===== config.mk =====
export PLATFORM = ihp-sg13g2
export DESIGN_NAME = led_frame_buffer_flat
export DESIGN_NICKNAME = d
export VERILOG_FILES = /design/src/rtl/led_frame_buffer_if.sv /design/src/rtl/led_frame_buffer.sv /design/src/flat_wrapper.sv
export SDC_FILE = /design/constraint.sdc
export NUM_CORES = 1
export LEC_CHECK = 0
export BUFFER_PORTS_ARGS = -buffer_cell sg13g2_buf_2
export CORE_MARGIN = 25
export CORE_UTILIZATION = 55
export CTS_CLUSTER_DIAMETER = 40
export DETAILED_ROUTE_END_ITERATION = 10
export HOLD_SLACK_MARGIN = 0.1
export PLACE_DENSITY = 0.74
export SYNTH_ARGS = -nofsm -noshare
export SYNTH_HDL_FRONTEND = slang
export SYNTH_SLANG_ARGS = --single-unit

===== constraint.sdc =====
create_clock -name clk -period 2.1 [get_ports clk]
set_input_delay 0.21 -clock clk [delete_from_list [all_inputs] [get_ports clk]]
set_output_delay 0.21 -clock clk [all_outputs]
set_load 0.1 [all_outputs]

===== src/rtl/led_frame_buffer_if.sv =====
// Bundle of the pixel-store write port, frame control and the GRB pixel stream
// of led_frame_buffer; master drives writes/control/ready, slave is the buffer.
interface led_frame_buffer_if;
  logic        wr_en;
  logic [2:0]  wr_addr;
  logic [23:0] wr_data;
  logic        frame_start;
  logic [2:0]  num_leds;
  logic [2:0]  bright;
  logic [23:0] pix_data;
  logic        pix_valid;
  logic        pix_ready;
  logic        pix_last;
  logic        busy;
  logic        frame_done;

  modport master (
    output wr_en, wr_addr, wr_data, frame_start, num_leds, bright, pix_ready,
    input  pix_data, pix_valid, pix_last, busy, frame_done
  );

  modport slave (
    input  wr_en, wr_addr, wr_data, frame_start, num_leds, bright, pix_ready,
    output pix_data, pix_valid, pix_last, busy, frame_done
  );
endinterface


===== src/rtl/led_frame_buffer.sv =====
// 8 x 24-bit GRB frame buffer streaming one frame per frame_start over a valid/ready port.
// Optional per-channel dimming shifter is enabled by defining LFB_DIMMING_EN.
module led_frame_buffer (
  input  logic              clk,
  input  logic              reset,
  led_frame_buffer_if.slave bus
);
  typedef enum logic [1:0] {IDLE, STREAM, DONE} state_t;

  state_t      r_state, w_state_nxt;
  logic [23:0] r_store [8];
  logic [2:0]  r_idx, w_idx_nxt;
  logic [2:0]  r_cnt, w_cnt_nxt;
  logic [2:0]  w_idx_inc, w_load_idx;
  logic [23:0] r_pix_data, w_pix_data_nxt, w_load_word;
  logic        r_pix_valid, w_pix_valid_nxt;
  logic        r_pix_last, w_pix_last_nxt;

  assign w_idx_inc  = r_idx + 3'd1;
  assign w_load_idx = (r_state == IDLE) ? 3'd0 : w_idx_inc;

`ifdef LFB_DIMMING_EN
  logic [2:0] r_bright;
  logic [2:0] w_bright;

  // The first word is loaded on the frame_start edge, so it must see the live input.
  assign w_bright    = (r_state == IDLE) ? bus.bright : r_bright;
  assign w_load_word = {r_store[w_load_idx][23:16] >> w_bright,
                        r_store[w_load_idx][15:8]  >> w_bright,
                        r_store[w_load_idx][7:0]   >> w_bright};

  always_ff @(posedge clk or negedge reset) begin
    if (!reset) begin
      r_bright <= '0;
    end else if (r_state == IDLE && bus.frame_start) begin
      r_bright <= bus.bright;
    end
  end
`else
  logic w_unused_bright;
  assign w_unused_bright = ^bus.bright;
  assign w_load_word     = r_store[w_load_idx];
`endif

  // Store reads above use the pre-edge contents, so a colliding write lands next frame.
  always_ff @(posedge clk or negedge reset) begin
    if (!reset) begin
      for (int unsigned i = 0; i < 8; i++) begin
        r_store[i] <= '0;
      end
    end else if (bus.wr_en) begin
      r_store[bus.wr_addr] <= bus.wr_data;
    end
  end

  always_ff @(posedge clk or negedge reset) begin
    if (!reset) begin
      r_state     <= IDLE;
      r_idx       <= '0;
      r_cnt       <= '0;
      r_pix_data  <= '0;
      r_pix_valid <= 1'b0;
      r_pix_last  <= 1'b0;
    end else begin
      r_state     <= w_state_nxt;
      r_idx       <= w_idx_nxt;
      r_cnt       <= w_cnt_nxt;
      r_pix_data  <= w_pix_data_nxt;
      r_pix_valid <= w_pix_valid_nxt;
      r_pix_last  <= w_pix_last_nxt;
    end
  end

  always_comb begin
    w_state_nxt     = r_state;
    w_idx_nxt       = r_idx;
    w_cnt_nxt       = r_cnt;
    w_pix_data_nxt  = r_pix_data;
    w_pix_valid_nxt = r_pix_valid;
    w_pix_last_nxt  = r_pix_last;
    unique case (r_state)
      IDLE: begin
        if (bus.frame_start) begin
          w_state_nxt     = STREAM;
          w_cnt_nxt       = bus.num_leds;
          w_idx_nxt       = '0;
          w_pix_data_nxt  = w_load_word;
          w_pix_valid_nxt = 1'b1;
          w_pix_last_nxt  = (bus.num_leds == 3'd0);
        end
      end
      STREAM: begin
        if (r_pix_valid && bus.pix_ready) begin
          if (r_idx != r_cnt) begin
            w_idx_nxt      = w_idx_inc;
            w_pix_data_nxt = w_load_word;
            w_pix_last_nxt = (w_idx_inc == r_cnt);
          end else begin
            w_state_nxt     = DONE;
            w_pix_data_nxt  = '0;
            w_pix_valid_nxt = 1'b0;
            w_pix_last_nxt  = 1'b0;
          end
        end
      end
      DONE:    w_state_nxt = IDLE;
      default: w_state_nxt = IDLE;
    endcase
  end

  assign bus.pix_data   = r_pix_data;
  assign bus.pix_valid  = r_pix_valid;
  assign bus.pix_last   = r_pix_last;
  assign bus.busy       = (r_state != IDLE);
  assign bus.frame_done = (r_state == DONE);
endmodule


===== src/flat_wrapper.sv =====
// flat-port wrapper written by rule: the top's interface ports become plain ports
module led_frame_buffer_flat 
  (clk, reset, bus_wr_en, bus_wr_addr, bus_wr_data, bus_frame_start, bus_num_leds, bus_bright, bus_pix_ready, bus_pix_data, bus_pix_valid, bus_pix_last, bus_busy, bus_frame_done);
  led_frame_buffer_if bus_i ();
  input  logic clk;
  input  logic reset;
  input wire logic [$bits(bus_i.wr_en)-1:0] bus_wr_en;
  input wire logic [$bits(bus_i.wr_addr)-1:0] bus_wr_addr;
  input wire logic [$bits(bus_i.wr_data)-1:0] bus_wr_data;
  input wire logic [$bits(bus_i.frame_start)-1:0] bus_frame_start;
  input wire logic [$bits(bus_i.num_leds)-1:0] bus_num_leds;
  input wire logic [$bits(bus_i.bright)-1:0] bus_bright;
  input wire logic [$bits(bus_i.pix_ready)-1:0] bus_pix_ready;
  output wire logic [$bits(bus_i.pix_data)-1:0] bus_pix_data;
  output wire logic [$bits(bus_i.pix_valid)-1:0] bus_pix_valid;
  output wire logic [$bits(bus_i.pix_last)-1:0] bus_pix_last;
  output wire logic [$bits(bus_i.busy)-1:0] bus_busy;
  output wire logic [$bits(bus_i.frame_done)-1:0] bus_frame_done;
  assign bus_i.wr_en = bus_wr_en;
  assign bus_i.wr_addr = bus_wr_addr;
  assign bus_i.wr_data = bus_wr_data;
  assign bus_i.frame_start = bus_frame_start;
  assign bus_i.num_leds = bus_num_leds;
  assign bus_i.bright = bus_bright;
  assign bus_i.pix_ready = bus_pix_ready;
  assign bus_pix_data = bus_i.pix_data;
  assign bus_pix_valid = bus_i.pix_valid;
  assign bus_pix_last = bus_i.pix_last;
  assign bus_busy = bus_i.busy;
  assign bus_frame_done = bus_i.frame_done;
  led_frame_buffer u_core (.clk(clk), .reset(reset), .bus(bus_i));
endmodule

* After elaboration in Yosys (flattened, before gate mapping) *
Index checks and enable logic that the tools add are counted.

storage, ports and cells
  flip-flop bits (word level) = 226
  latch bits = 0
  RAM bits = 0
  ROM bits = 0
  bits of input ports = 38
  output and inout bits = 28
  logic and storage cells = 66
  memories kept = 0

cells by class
  $add $sub $neg = 1
  $mul = 0
  div/mod/pow operators = 0
  order comparisons = 3
  equality and inequality tests = 8
  shift-type cells = 0
  mux-type cells = 27
  bitwise logic cells = 2
  reductions and logical operators = 11

operator list
  cell                 number
  $bwmux 192           1
  $mux 24              6
  $bmux 24 s3          1
  $demux 24 s3         1
  $pmux 24 s2          1
  $mux 3               4
  $ge 4x4->1 const B   2
  $not 3->4            2
  $reduce_and 4->1     2
  $mux 1               6
  $mux 2               3
  $pmux 3 s2           1
  $reduce_and 3->1     2
  $lt 4x1->1 const B   1
  $ne 2x1->1 const B   2
  $ne 2x2->1 const B   2
  $pmux 1 s2           2
  $pmux 2 s2           1
  $reduce_bool 2->1    2
  $add 3x1->3 const B  1
  $eq 3x3->1           1
  $logic_not 3->1      1
  $ne 3x3->1           1
  $eq 2x1->1 const B   1
  other kinds (4)      5

* Longest topological paths before layout *
Gate-level depths: netlist of the first run.

  depth after elaboration = 9
  mapped depth = 10
  depth with buffers taken out = 7

* Worst setup path after synthesis of the first run *
OpenSTA, ideal clock, no wires.

  path kind = reg-to-reg
  from = reg u_core.r_pix_valid (netlist: u_core.bus.pix_valid)
  to = reg u_core.r_pix_data[10] (netlist: u_core.bus.pix_data[10])
  setup time = 0.122 ns
  data arrival time = 1.304 ns
  data required time = 1.978 ns
  slack = 0.674 ns
  cell stages (with the launch flop) = 10
  path buffers = 3
  clock period less this slack = 1.426 ns
  path through = dfrbpq_1 -> and3_1 -> o21ai_1 -> buf_4 -> nor3_1 -> and2_1 -> buf_2 -> buf_4 -> o21ai_1 -> nand3_1

on the way
  word-level cells in the longest chain between the ends = 3

RTL lines
  what                        line                    text
  start, declared             led_frame_buffer.sv:16  logic r_pix_valid, w_pix_valid_nxt;
  start signal, assigned      led_frame_buffer.sv:69  r_pix_valid <= w_pix_valid_nxt;
  $logic_and 1x1->1           led_frame_buffer.sv:93  if (r_pix_valid && bus.pix_ready) begin
  $ne 2x1->1 (no line)        -
  $reduce_and 3->1 (no line)  -
  end signal, assigned        led_frame_buffer.sv:68  r_pix_data <= w_pix_data_nxt;
  end, declared               led_frame_buffer.sv:15  logic [23:0] r_pix_data, w_pix_data_nxt, w_load_word;

No other way between the ends.
A chain may end at the register's enable or synchronous reset.

* Worst setup path in the final report of the first run *
  from = reg u_core.r_idx[0]
  to = reg u_core.r_pix_data[4] (netlist: u_core.bus.pix_data[4])

on the way
  word-level cells in the longest chain between the ends = 9
  elaborated cells between the ends (all ways) = 11
  classes of those cells = 1 x add/sub; 1 x eq/ne; 8 x mux; 1 x bitwise

RTL lines
  what                                         line                    text
  start, declared                              led_frame_buffer.sv:12  logic [2:0] r_idx, w_idx_nxt;
  start signal, assigned                       led_frame_buffer.sv:66  r_idx <= w_idx_nxt;
  $add 3x1->3                                  led_frame_buffer.sv:19  assign w_idx_inc = r_idx + 3'd1;
  $mux 3                                       led_frame_buffer.sv:20  assign w_load_idx = (r_state == IDLE) ? 3'd0 : w_idx_inc;
  $not 3->4 (not written as such)              led_frame_buffer.sv:42  assign w_load_word = r_store[w_load_idx];
  $bmux 24 s3                                  led_frame_buffer.sv:42
  $mux 24 (not written as such) (2 in series)  led_frame_buffer.sv:42
  $mux 24                                      led_frame_buffer.sv:94  if (r_idx != r_cnt) begin
  $mux 24                                      led_frame_buffer.sv:93
  $pmux 24 s2 (*)                              led_frame_buffer.sv:81  unique case (r_state)

Mark *: on every way between the ends. The rest lies on a longest branch, timed or not. The select of a mux whose other input is x is not followed.

==> results of run 1 <==
-- critical path: cells and delay by family (launching register included) --
kind	cells	cell delay [ns]
AOI/OAI and AO/OA	2	0.13
DFF	1	0.27
buffers and inverters	3	0.53
and+or+nand+nor	4	0.74
-- area by class of cell --
type | count | area [um^2]
clock inverters | 19 | 131
fillers | 1602 | 12200
flip-flops and latches | 226 | 11100
multi-input cells | 624 | 7330
repair buffers | 197 | 1630
inverters | 31 | 171
clock buffers | 57 | 2260
-- synthesized netlist by cell type (all sizes together) --
cell	number	area share, %
a21o	2	0.13
a21oi	51	2.4
a221oi	3	0.22
a22oi	8	0.44
and2	4	0.19
and3	2	0.13
and4	1	0.074
buf	100	4.8
dfrbpq	226	57
inv	31	0.87
mux2	199	19
nand2	120	4.5
nand2b	9	0.45
nand3	113	5.3
nand3b	1	0.065
nand4	2	0.11
nor2	15	0.60
nor2b	4	0.19
nor3	6	0.28
nor4	2	0.11
o21ai	74	3.4
or2	2	0.093
or3	2	0.13
xnor2	4	0.30
-- registers in the layout, summed over array words and instances, names as in the netlist --
register and count:
u_core.bus.pix_data 24, u_core.r_cnt 3, u_core.r_state 2, u_core.r_store 192, u_core.bus.pix_valid 1, u_core.r_idx 3, u_core.bus.pix_last 1
-- path summary, 6_finish.rpt --
path | slack (ns) | to | cells past startpoint
hold reg to reg | 0.28 | u_core.bus.pix_data[9] | 2
setup / recovery | 0.30 | u_core.bus.pix_data[4] | 9
setup reg to reg | 0.30 | u_core.bus.pix_data[4] | 9
max in group asynchronous | 1.25 | u_core.r_store[150] | 4
min in group asynchronous | 0.16 | u_core.r_store[20] | 1
hold / removal | 0.14 | u_core.r_cnt[0] | 2
-- through the flow --
| stage | hold slack, ns | cell area (um^2) | setup slack, ns | power, mW |
|---|---|---|---|---|
| floorplan | 0.255 | 19500 | 0.674 | 11.2 |
| global placement | 0.264 | 20200 | 0.404 | 12.3 |
| detailed placement | 0.278 | 20200 | 0.353 | 12.4 |
| CTS | 0.115 | 22600 | 0.334 | 17.4 |
| global route | 0.110 | 22600 | 0.134 | 18.1 |
| finish | 0.137 | 22600 | 0.305 | 17.4 |
-- where the power goes --
group | internal, mW | switching, mW
clock | 3.45 | 1.49
combinational | 1.61 | 3.15
sequential | 7.24 | 0.420
-- repair_timing --
| action | 4_1_cts | 5_1_grt |
|---|---|---|
| endpoints found under the hold margin | 3 | 0 |
| setup buffers | 0 | 0 |
| hold buffers | 3 | 0 |
| setup endpoints to repair | 0 | 0 |
-- layer usage --
metal / vias to the layer above / track usage [%]
Metal1: 3902 / -
Metal2: 3626 / 20.7
Metal3: 179 / 14.8
Metal4: 2 / 0.0828
Metal5: - / 0
-- cell families after synthesis --
group | share of synthesized area [%]
DFF | 56.8
buffers and inverters | 5.64
muxes | 18.5
and+or+nand+nor | 12.1
xor gates and xnor gates | 0.298
AOI/OAI and AO/OA | 6.64
-- cell usage in the layout, fill, tap and decap left out, types with 2 or more instances in the layout --
| master | netlist | final |
|---|---|---|
| buf_1 | 66 | 119 |
| nor2_1 | 13 | 13 |
| inv_4 | 0 | 3 |
| buf_4 | 10 | 2 |
| and3_1 | 2 | 2 |
| and2_1 | 4 | 4 |
| nor4_1 | 2 | 2 |
| nand3_1 | 113 | 113 |
| or3_1 | 2 | 2 |
| buf_2 | 18 | 71 |
| inv_1 | 30 | 40 |
| nand4_1 | 2 | 2 |
| or2_1 | 2 | 2 |
| nor2_2 | 2 | 2 |
| nand2_1 | 119 | 119 |
| dfrbpq_1 | 226 | 226 |
| dlygate4sd3_1 | 0 | 3 |
| nand2b_1 | 8 | 8 |
| a221oi_1 | 3 | 3 |
| nor3_1 | 6 | 6 |
| inv_2 | 1 | 7 |
| buf_16 | 0 | 42 |
| buf_8 | 6 | 17 |
| a22oi_1 | 8 | 8 |
| xnor2_1 | 4 | 4 |
| a21o_1 | 2 | 2 |
| mux2_1 | 199 | 199 |
| a21oi_1 | 50 | 50 |
| o21ai_1 | 74 | 74 |
| nor2b_1 | 4 | 4 |
==> impl_metrics.ini, run 1 <==
[grt]
grt_pass1_vias = 8202
grt_pass1_wl_um = 59100
grt_start_max_net_pins = 9
grt_usage_pct = 8.75
grt-ovfl-total = 0
antenna_found_initial = 0

[sta]
slew_viol_final = 0
max_freq_mhz = 557
tightest_slew_ns = 0.496
post-route-period-util_pct = 85.5
drv_fanout = 0
rsz0062_at_grt = false
finalHoldViolCount = 0
slew_headroom_pct = 80.2
fin_tns_setup_ns = 0
fin_crit_ns = 1.80
skew_ns = 0.00828
setup_violations = 0

[place]
dp_cells = 1075
dp_hpwl_um = 26800
numPortBuffers = 62
routabilityCongestion = 0.485

[run_status]
outcome = finished clean

[setup_path]
crit_start = u_core.r_idx[0]
reg2reg_from = u_core.r_idx[0]
crit_top_cell = nor2_1
worst_path_max_delay_cell = nor2_1
startpoint_type = flip-flop
crit_path_max_fanout = 8
critPathCaptureType = flip-flop
criticalPathCategory = flip-flop to flip-flop
max_stage_delay_ns = 0.38
worst_ep_required_time_ns = 2.27
critPathArrivalTime_ns = 1.97
cp_cell_sequence = buf_1 -> nor2b_1 -> nor2_1 -> nor2_1 -> buf_4 -> buf_8 -> a21oi_1 -> o21ai_1 -> nand3_1

[hold_path]
hp-class = primary input to flip-flop
hold_path.startpoint = bus_num_leds[0]

[cells_and_area]
fin_cells = 1154
antenna_cells = 0
drive_gt1_share_pct = 12.7
synthToLayoutAreaGrowth_pct = 15.9
final_util_pct = 65.0
fin_nets = 1165

[power_and_ir_drop]
p_per_area_nw_per_um2 = 769
peakVddDrop_mv = 8.16
leakage_nw = 940

[die]
dieArea_um2 = 56800
die_h_um = 238
core_um2 = 34800
io_pins = 66
die_w_um = 238
initial_utilization_pct = 56.1
fp-row-count = 49
tap_cells = 0

[routing]
metal2Wirelength_um = 18900
vias = 7709
highest_layer = Metal5
viasPerCell = 6.68
wl_metal4_um = 841
wl_metal3_um = 17900
drtAntennaViolNets = 0
dr.pass1.iters = 5
drt-total-wl_um = 37600
drt_iter0_drc = 421
wl_per_cell_um = 32.6
route.detailed.drc = 0

[synth]
ys_ff_latch = 226
ys_warn_count = 1
syn_inst = 981
synth_nets = 1019
synth.distinct_cells = 32
syn_area_um2 = 19500
syn_area_per_cell_um2 = 19.9
ys_seq_area_share_pct = 56.8

[flow_run]
max-cap-violations = 0

[clocking]
htree_levels = 3
clk_pin_slew_ns = 0.02
root_buffer = buf_8
clk_latency_ns = 0.30
numCtsBuffers = 47
cts_tree = built
ctsResizeCount = 0
clockBufferDepth = 3
clock_sinks = 226
Power figures use the tool's default switching activity.
==> run 2: changes to the inputs <==
Settings changed: CORE_UTILIZATION 55 to 60, PLACE_DENSITY 0.74 to 0.8.
==> impl_metrics.ini, run 2 (synthesis gave the netlist of run 1 again) <==
[cells_and_area]
multi_input_area_um2 = 7330
antenna_cells = 0
fillers = 1282
seqCellArea_um2 = 11100
max_flop_register = u_core.r_store
layout_commonest_cell = dfrbpq_1
fin_nets = 1169
synthToLayoutAreaGrowth_pct = 15.7
largest_reg_flops = 192
final_cell_mix = dfrbpq_1 (226), mux2_1 (199), buf_1 (127)
drive_gt1_share_pct = 12.6

[sta]
drv_fanout = 0
slew_viol_final = 0
fin_tns_setup_ns = 0
slew_headroom_pct = 80.5
rsz0062_at_grt = false
fin_crit_ns = 1.71
setup_violations = 0
post-route-period-util_pct = 81.6
tightest_slew_ns = 0.489
max_freq_mhz = 584
finalHoldViolCount = 0
skew_ns = 0.0109
holdWs_ns = 0.124

[clocking]
numCtsBuffers = 45
postCtsSetupRepairBufs = 0
root_buffer = buf_8
clock_sinks = 226
clockBufferDepth = 3
ctsHoldBuffers = 3
cts_tree = built
clk_pin_slew_ns = 0.02
clk_latency_ns = 0.30
ctsResizeCount = 0
htree_levels = 3

[power_and_ir_drop]
p_per_area_nw_per_um2 = 769
pwr-share-comb_pct = 27.6
peakVddDrop_mv = 8.18
p_switching_mw = 5.14
clkPwrFrac_pct = 28.2
switching_share_pct = 29.6
leakage_nw = 782
p_int_mw = 12.2
pwr-share-seq_pct = 44.2
total_power_mw = 17.3

[die]
core_um2 = 31900
die_h_um = 230
fp-row-count = 47
tap_cells = 0
initial_utilization_pct = 61.2
die_w_um = 230
io_pins = 66
dieArea_um2 = 53000

[hold_path]
hp-class = primary input to flip-flop

[setup_path]
critPathBufInv = 2
worst_path_max_delay_cell = xnor2_1
crit_path_max_fanout = 8
crit_top_cell = buf_1
criticalPathCategory = flip-flop to flip-flop
path_delay_family = buffers and inverters
max_stage_delay_ns = 0.38
worst_ep_required_time_ns = 2.27
critPathCaptureType = flip-flop
critPathArrivalTime_ns = 1.88
startpoint_type = flip-flop
cp_cell_sequence = nand2_2 -> xnor2_1 -> buf_1 -> buf_1 -> nand2_1 -> a21oi_1 -> o21ai_1 -> nand3_1

[grt]
grt_usage_pct = 9.67
grt_pass1_vias = 8059
antenna_found_initial = 0
grt-ovfl-total = 0
grt_pass1_wl_um = 58900
grt_start_max_net_pins = 9

[routing]
vias = 7883
wl_metal4_um = 1760
dr.pass1.iters = 5
viasPerCell = 6.83
metal2Wirelength_um = 18900
drt-total-wl_um = 38300
drt_iter0_drc = 529
wl_per_cell_um = 33.2
drtAntennaViolNets = 0
route.detailed.drc = 0
wl_metal3_um = 17600

[run_status]
outcome = finished clean

[place]
routabilityCongestion = 0.480
dp_hpwl_um = 26700
numPortBuffers = 62

[flow_run]
max-cap-violations = 0
## run 2: changes by cell type in the layout (fill, tap and decap cells not counted), sizes merged
cell / change
inv: -3
buf: +3
## run 2: worst paths after layout
check                             startpoint  cells after the start                      to  slack, ns
min reg2reg                u_core.r_state[1]                      1       u_core.r_state[0]       0.27
min                          bus_frame_start                      3    u_core.bus.pix_valid       0.12
min in group asynchronous              reset                      2     u_core.r_store[113]       0.26
max in group asynchronous              reset                      5     u_core.r_store[179]       1.20
max                          u_core.r_idx[1]                      8  u_core.bus.pix_data[8]       0.39
max reg2reg                  u_core.r_idx[1]                      8  u_core.bus.pix_data[8]       0.39
## run 2: worst reg2reg max path: stages (launching register included)
cell and delay (ns):
dfrbpq_1 0.25, nand2_2 0.14, xnor2_1 0.38, buf_1 0.28, buf_1 0.20, nand2_1 0.11, a21oi_1 0.09, o21ai_1 0.07
nand3_1 0.06
## run 2: final cells by class
type	instances	area share (%)
Inverter	31	0.756
Multi-Input combinational cell	624	32.5
Timing Repair Buffer	203	7.32
Clock buffer	54	9.79
Sequential cell	226	49.1
Clock inverter	16	0.579
## run 2: power by group through the flow
stage | Sequential (mW) | Combinational, mW | Clock [mW]
after global placement | 7.67 | 4.58 | 0
after floorplan | 8.27 | 2.89 | 0
after detailed placement | 7.69 | 4.66 | 0
after CTS | 7.67 | 4.74 | 4.87
final | 7.67 | 4.80 | 4.88
after global routing | 7.75 | 5.20 | 5.03
## run 2: metrics by stage
step / util, % / cells / setup slack (ns) / area, um^2
after floorplan: - / 981 / 0.674 / 19500
after global routing: 70.8 / 1154 / 0.249 / 22600
after CTS: 70.8 / 1154 / 0.407 / 22600
final: 70.8 / 1154 / 0.387 / 22600
after global placement: 63.3 / 1081 / 0.451 / 20200
after detailed placement: 63.3 / 1081 / 0.442 / 20200
## run 2: per-layer routing
metal | track usage (%) | part of all wire (%)
Metal2 | 23.6 | 49
Metal3 | 15.8 | 46
Metal4 | 0.150 | 4.6
Metal5 | 0 | 0.12
==> run 3: changes to the inputs <==
Settings changed: ABC_AREA set to 1, CORE_UTILIZATION 60 to 55, PLACE_DENSITY 0.8 to 0.77.
Clock period 2.1 ns to 1.5 ns, I/O delays scaled along.
==> impl_metrics.ini, run 3 <==
[cells_and_area]
synthToLayoutAreaGrowth_pct = 17.5
design_area_um2 = 24400
largest_reg_flops = 192
antenna_cells = 0
final_cell_mix = nand2_1 (376), dfrbpq_1 (224), o21ai_1 (196)
layout_commonest_cell = nand2_1
fin_nets = 1613
drive_gt1_share_pct = 19.4
max_flop_register = u_core.r_store
fin_cells = 1600
fillers = 1827

[routing]
route.detailed.drc = 0
drt-total-wl_um = 40700
vias = 9501
viasPerCell = 5.94
wl_per_cell_um = 25.4
drtAntennaViolNets = 0
dr.pass1.iters = 5
drt_iter0_drc = 612

[sta]
setup_violations = 0
max_freq_mhz = 715
skew_ns = 0.0106
drv_fanout = 0
slew_headroom_pct = 89.1
slew_viol_final = 0
fin_crit_ns = 1.40
holdWs_ns = 0.129
worst_slack_ns = 0.102
post-route-period-util_pct = 93.2
finalHoldViolCount = 0
tightest_slew_ns = 0.274

[run_status]
outcome = finished clean

[grt]
grt-ovfl-total = 0
grt_pass1_wl_um = 63300
grt_usage_pct = 9.02
grt_pass1_vias = 9557
grt_start_max_net_pins = 9
antenna_found_initial = 0

[setup_path]
critPathArrivalTime_ns = 1.58
critPathCaptureType = flip-flop
startpoint_type = flip-flop
criticalPathCategory = flip-flop to flip-flop
crit_path_max_fanout = 8
worst_ep_required_time_ns = 1.69

[clocking]
clock_sinks = 226
clk_pin_slew_ns = 0.02
clockBufferDepth = 3
cts_tree = built
htree_levels = 3
numCtsBuffers = 45
root_buffer = buf_8
clk_latency_ns = 0.31

[synth]
ys_seq_area_share_pct = 53.3
yosysMostFrequentCell = nand2_1
yosys.area_share.simple_pct = 23.6
muxShareOfSynthArea_pct = 0.175
synth_top_area_share_pct = 53.3
syn_area_um2 = 20800
synth_ff_type = dfrbpq_1
yosysTopAreaCell = dfrbpq_1
synth_xor_area_share_pct = 0.420
ys_top_cells_by_area = dfrbpq_1 (53%), nand2_1 (13%), o21ai_1 (8.6%), inv_1 (3.3%), a21oi_2 (3.1%)
syn_area_per_cell_um2 = 15.4
ys_ff_latch = 226
syn_inst = 1344
synth.distinct_cells = 25
synth_comb_area_leader = simple AND/OR/NAND/NOR gates
ys_top_cells_by_count = nand2_1 (377), dfrbpq_1 (226), o21ai_1 (196)
synth_compound_area_share_pct = 13.8
ys_warn_count = 1
synth_nets = 1382

[hold_path]
hp-class = primary input to flip-flop

[place]
placed_area_um2 = 21900
place_ws_ns = -0.132
dp_hpwl_um = 30300
dp_cells = 1519
numPortBuffers = 62
routabilityCongestion = 0.476

[power_and_ir_drop]
p_per_area_nw_per_um2 = 716
total_power_mw = 17.5
leakage_nw = 984
peakVddDrop_mv = 19.1

[die]
core_um2 = 37300
initial_utilization_pct = 55.7
tap_cells = 0
die_h_um = 244
io_pins = 66
dieArea_um2 = 59700
die_w_um = 244
fp-row-count = 51

[flow_run]
max-cap-violations = 0
## run 3: cell count changes in the layout (fill, tap and decap cells not counted), sizes merged, moves of 4 or more
cell / before / now
mux2: 199 / 2
nand2: 120 / 422
o21ai: 74 / 196
nor2b: 4 / 26
nand3: 113 / 64
nor2: 15 / 58
inv: 47 / 148
and2: 4 / 0
buf: 254 / 315
nand2b: 9 / 33
nor3: 6 / 2
a22oi: 8 / 1
a21oi: 51 / 92
dlygate4sd3: 3 / 7
## run 3: layer usage
| metal | GRT usage [%] | share of wire (%) | routed length (um) | vias to the layer above |
|---|---|---|---|---|
| Metal1 | - | - | - | 4947 |
| Metal2 | 22.1 | 51 | 20600 | 4304 |
| Metal3 | 14.7 | 46 | 18600 | 246 |
| Metal4 | 0 | 3.6 | 1460 | 4 |
| Metal5 | 0 | 0.032 | 13 | - |
## run 3: stage by stage
stage / util (%) / setup TNS, ns
floorplan: - / 0
global placement: 58.8 / 0
detailed placement: 58.8 / -0.711
CTS: 65.3 / 0
global route: 65.4 / -0.00680
finish: 65.4 / 0
## run 3: what timing repair did
| action | 4_1_cts | 5_1_grt |
|---|---|---|
| setup endpoints to repair | 8 | 17 |
| hold endpoints to repair | 8 | 0 |
| hold buffers | 7 | 0 |
| setup buffers | 0 | 3 |
| resized for setup | 7 | 10 |
## run 3: layout make-up
cell class	instances	area (um^2)	share of cell area, %
Inverter	129	715	2.93
Sequential cell	226	11100	45.4
Timing Repair Buffer	269	2420	9.93
Clock buffer	53	2120	8.70
Multi-Input combinational cell	904	7910	32.4
Clock inverter	19	143	0.588
## run 3: cell families (layout without fill, tap and decap cells)
group                     count (synthesis)  in the layout
AOI/OAI and AO/OA                       289            289
buffers and inverters                   214            470
DFF                                     226            226
muxes                                     2              2
xor gates and xnor gates                  6              6
and+or+nand+nor                         607            607
## run 3: path summary, 6_finish.rpt
check | slack (ns) | cells after the start | startpoint | to
min in group asynchronous | 0.21 | 2 | reset | u_core.r_store[131]
setup reg to reg | 0.10 | 12 | u_core.r_idx[0] | u_core.bus.pix_data[8]
hold reg to reg | 0.29 | 2 | u_core.r_store[121] | u_core.r_store[121]
setup / recovery | 0.10 | 12 | u_core.r_idx[0] | u_core.bus.pix_data[8]
max in group asynchronous | 0.81 | 4 | reset | u_core.r_store[115]
hold / removal | 0.13 | 3 | bus_frame_start | u_core.bus.pix_valid
## run 3: report_power, final
part	total, mW	internal (mW)	switching, mW
clock	6.59	4.56	2.03
sequential	9.67	9.34	0.337
combinational	1.19	0.508	0.682
total	17.5	14.4	3.05
## run 3: worst max-delay path, stage by stage, from the launching register on
cell and delay, ns:
dfrbpq_2 0.23, nand3_1 0.13, nand2_2 0.08, buf_2 0.14
buf_4 0.15, buf_1 0.14, a21oi_1 0.08, nand2_1 0.05
nand2_1 0.05, nor2b_1 0.10, nor2_2 0.05, nand2_2 0.04
nand2_2 0.04
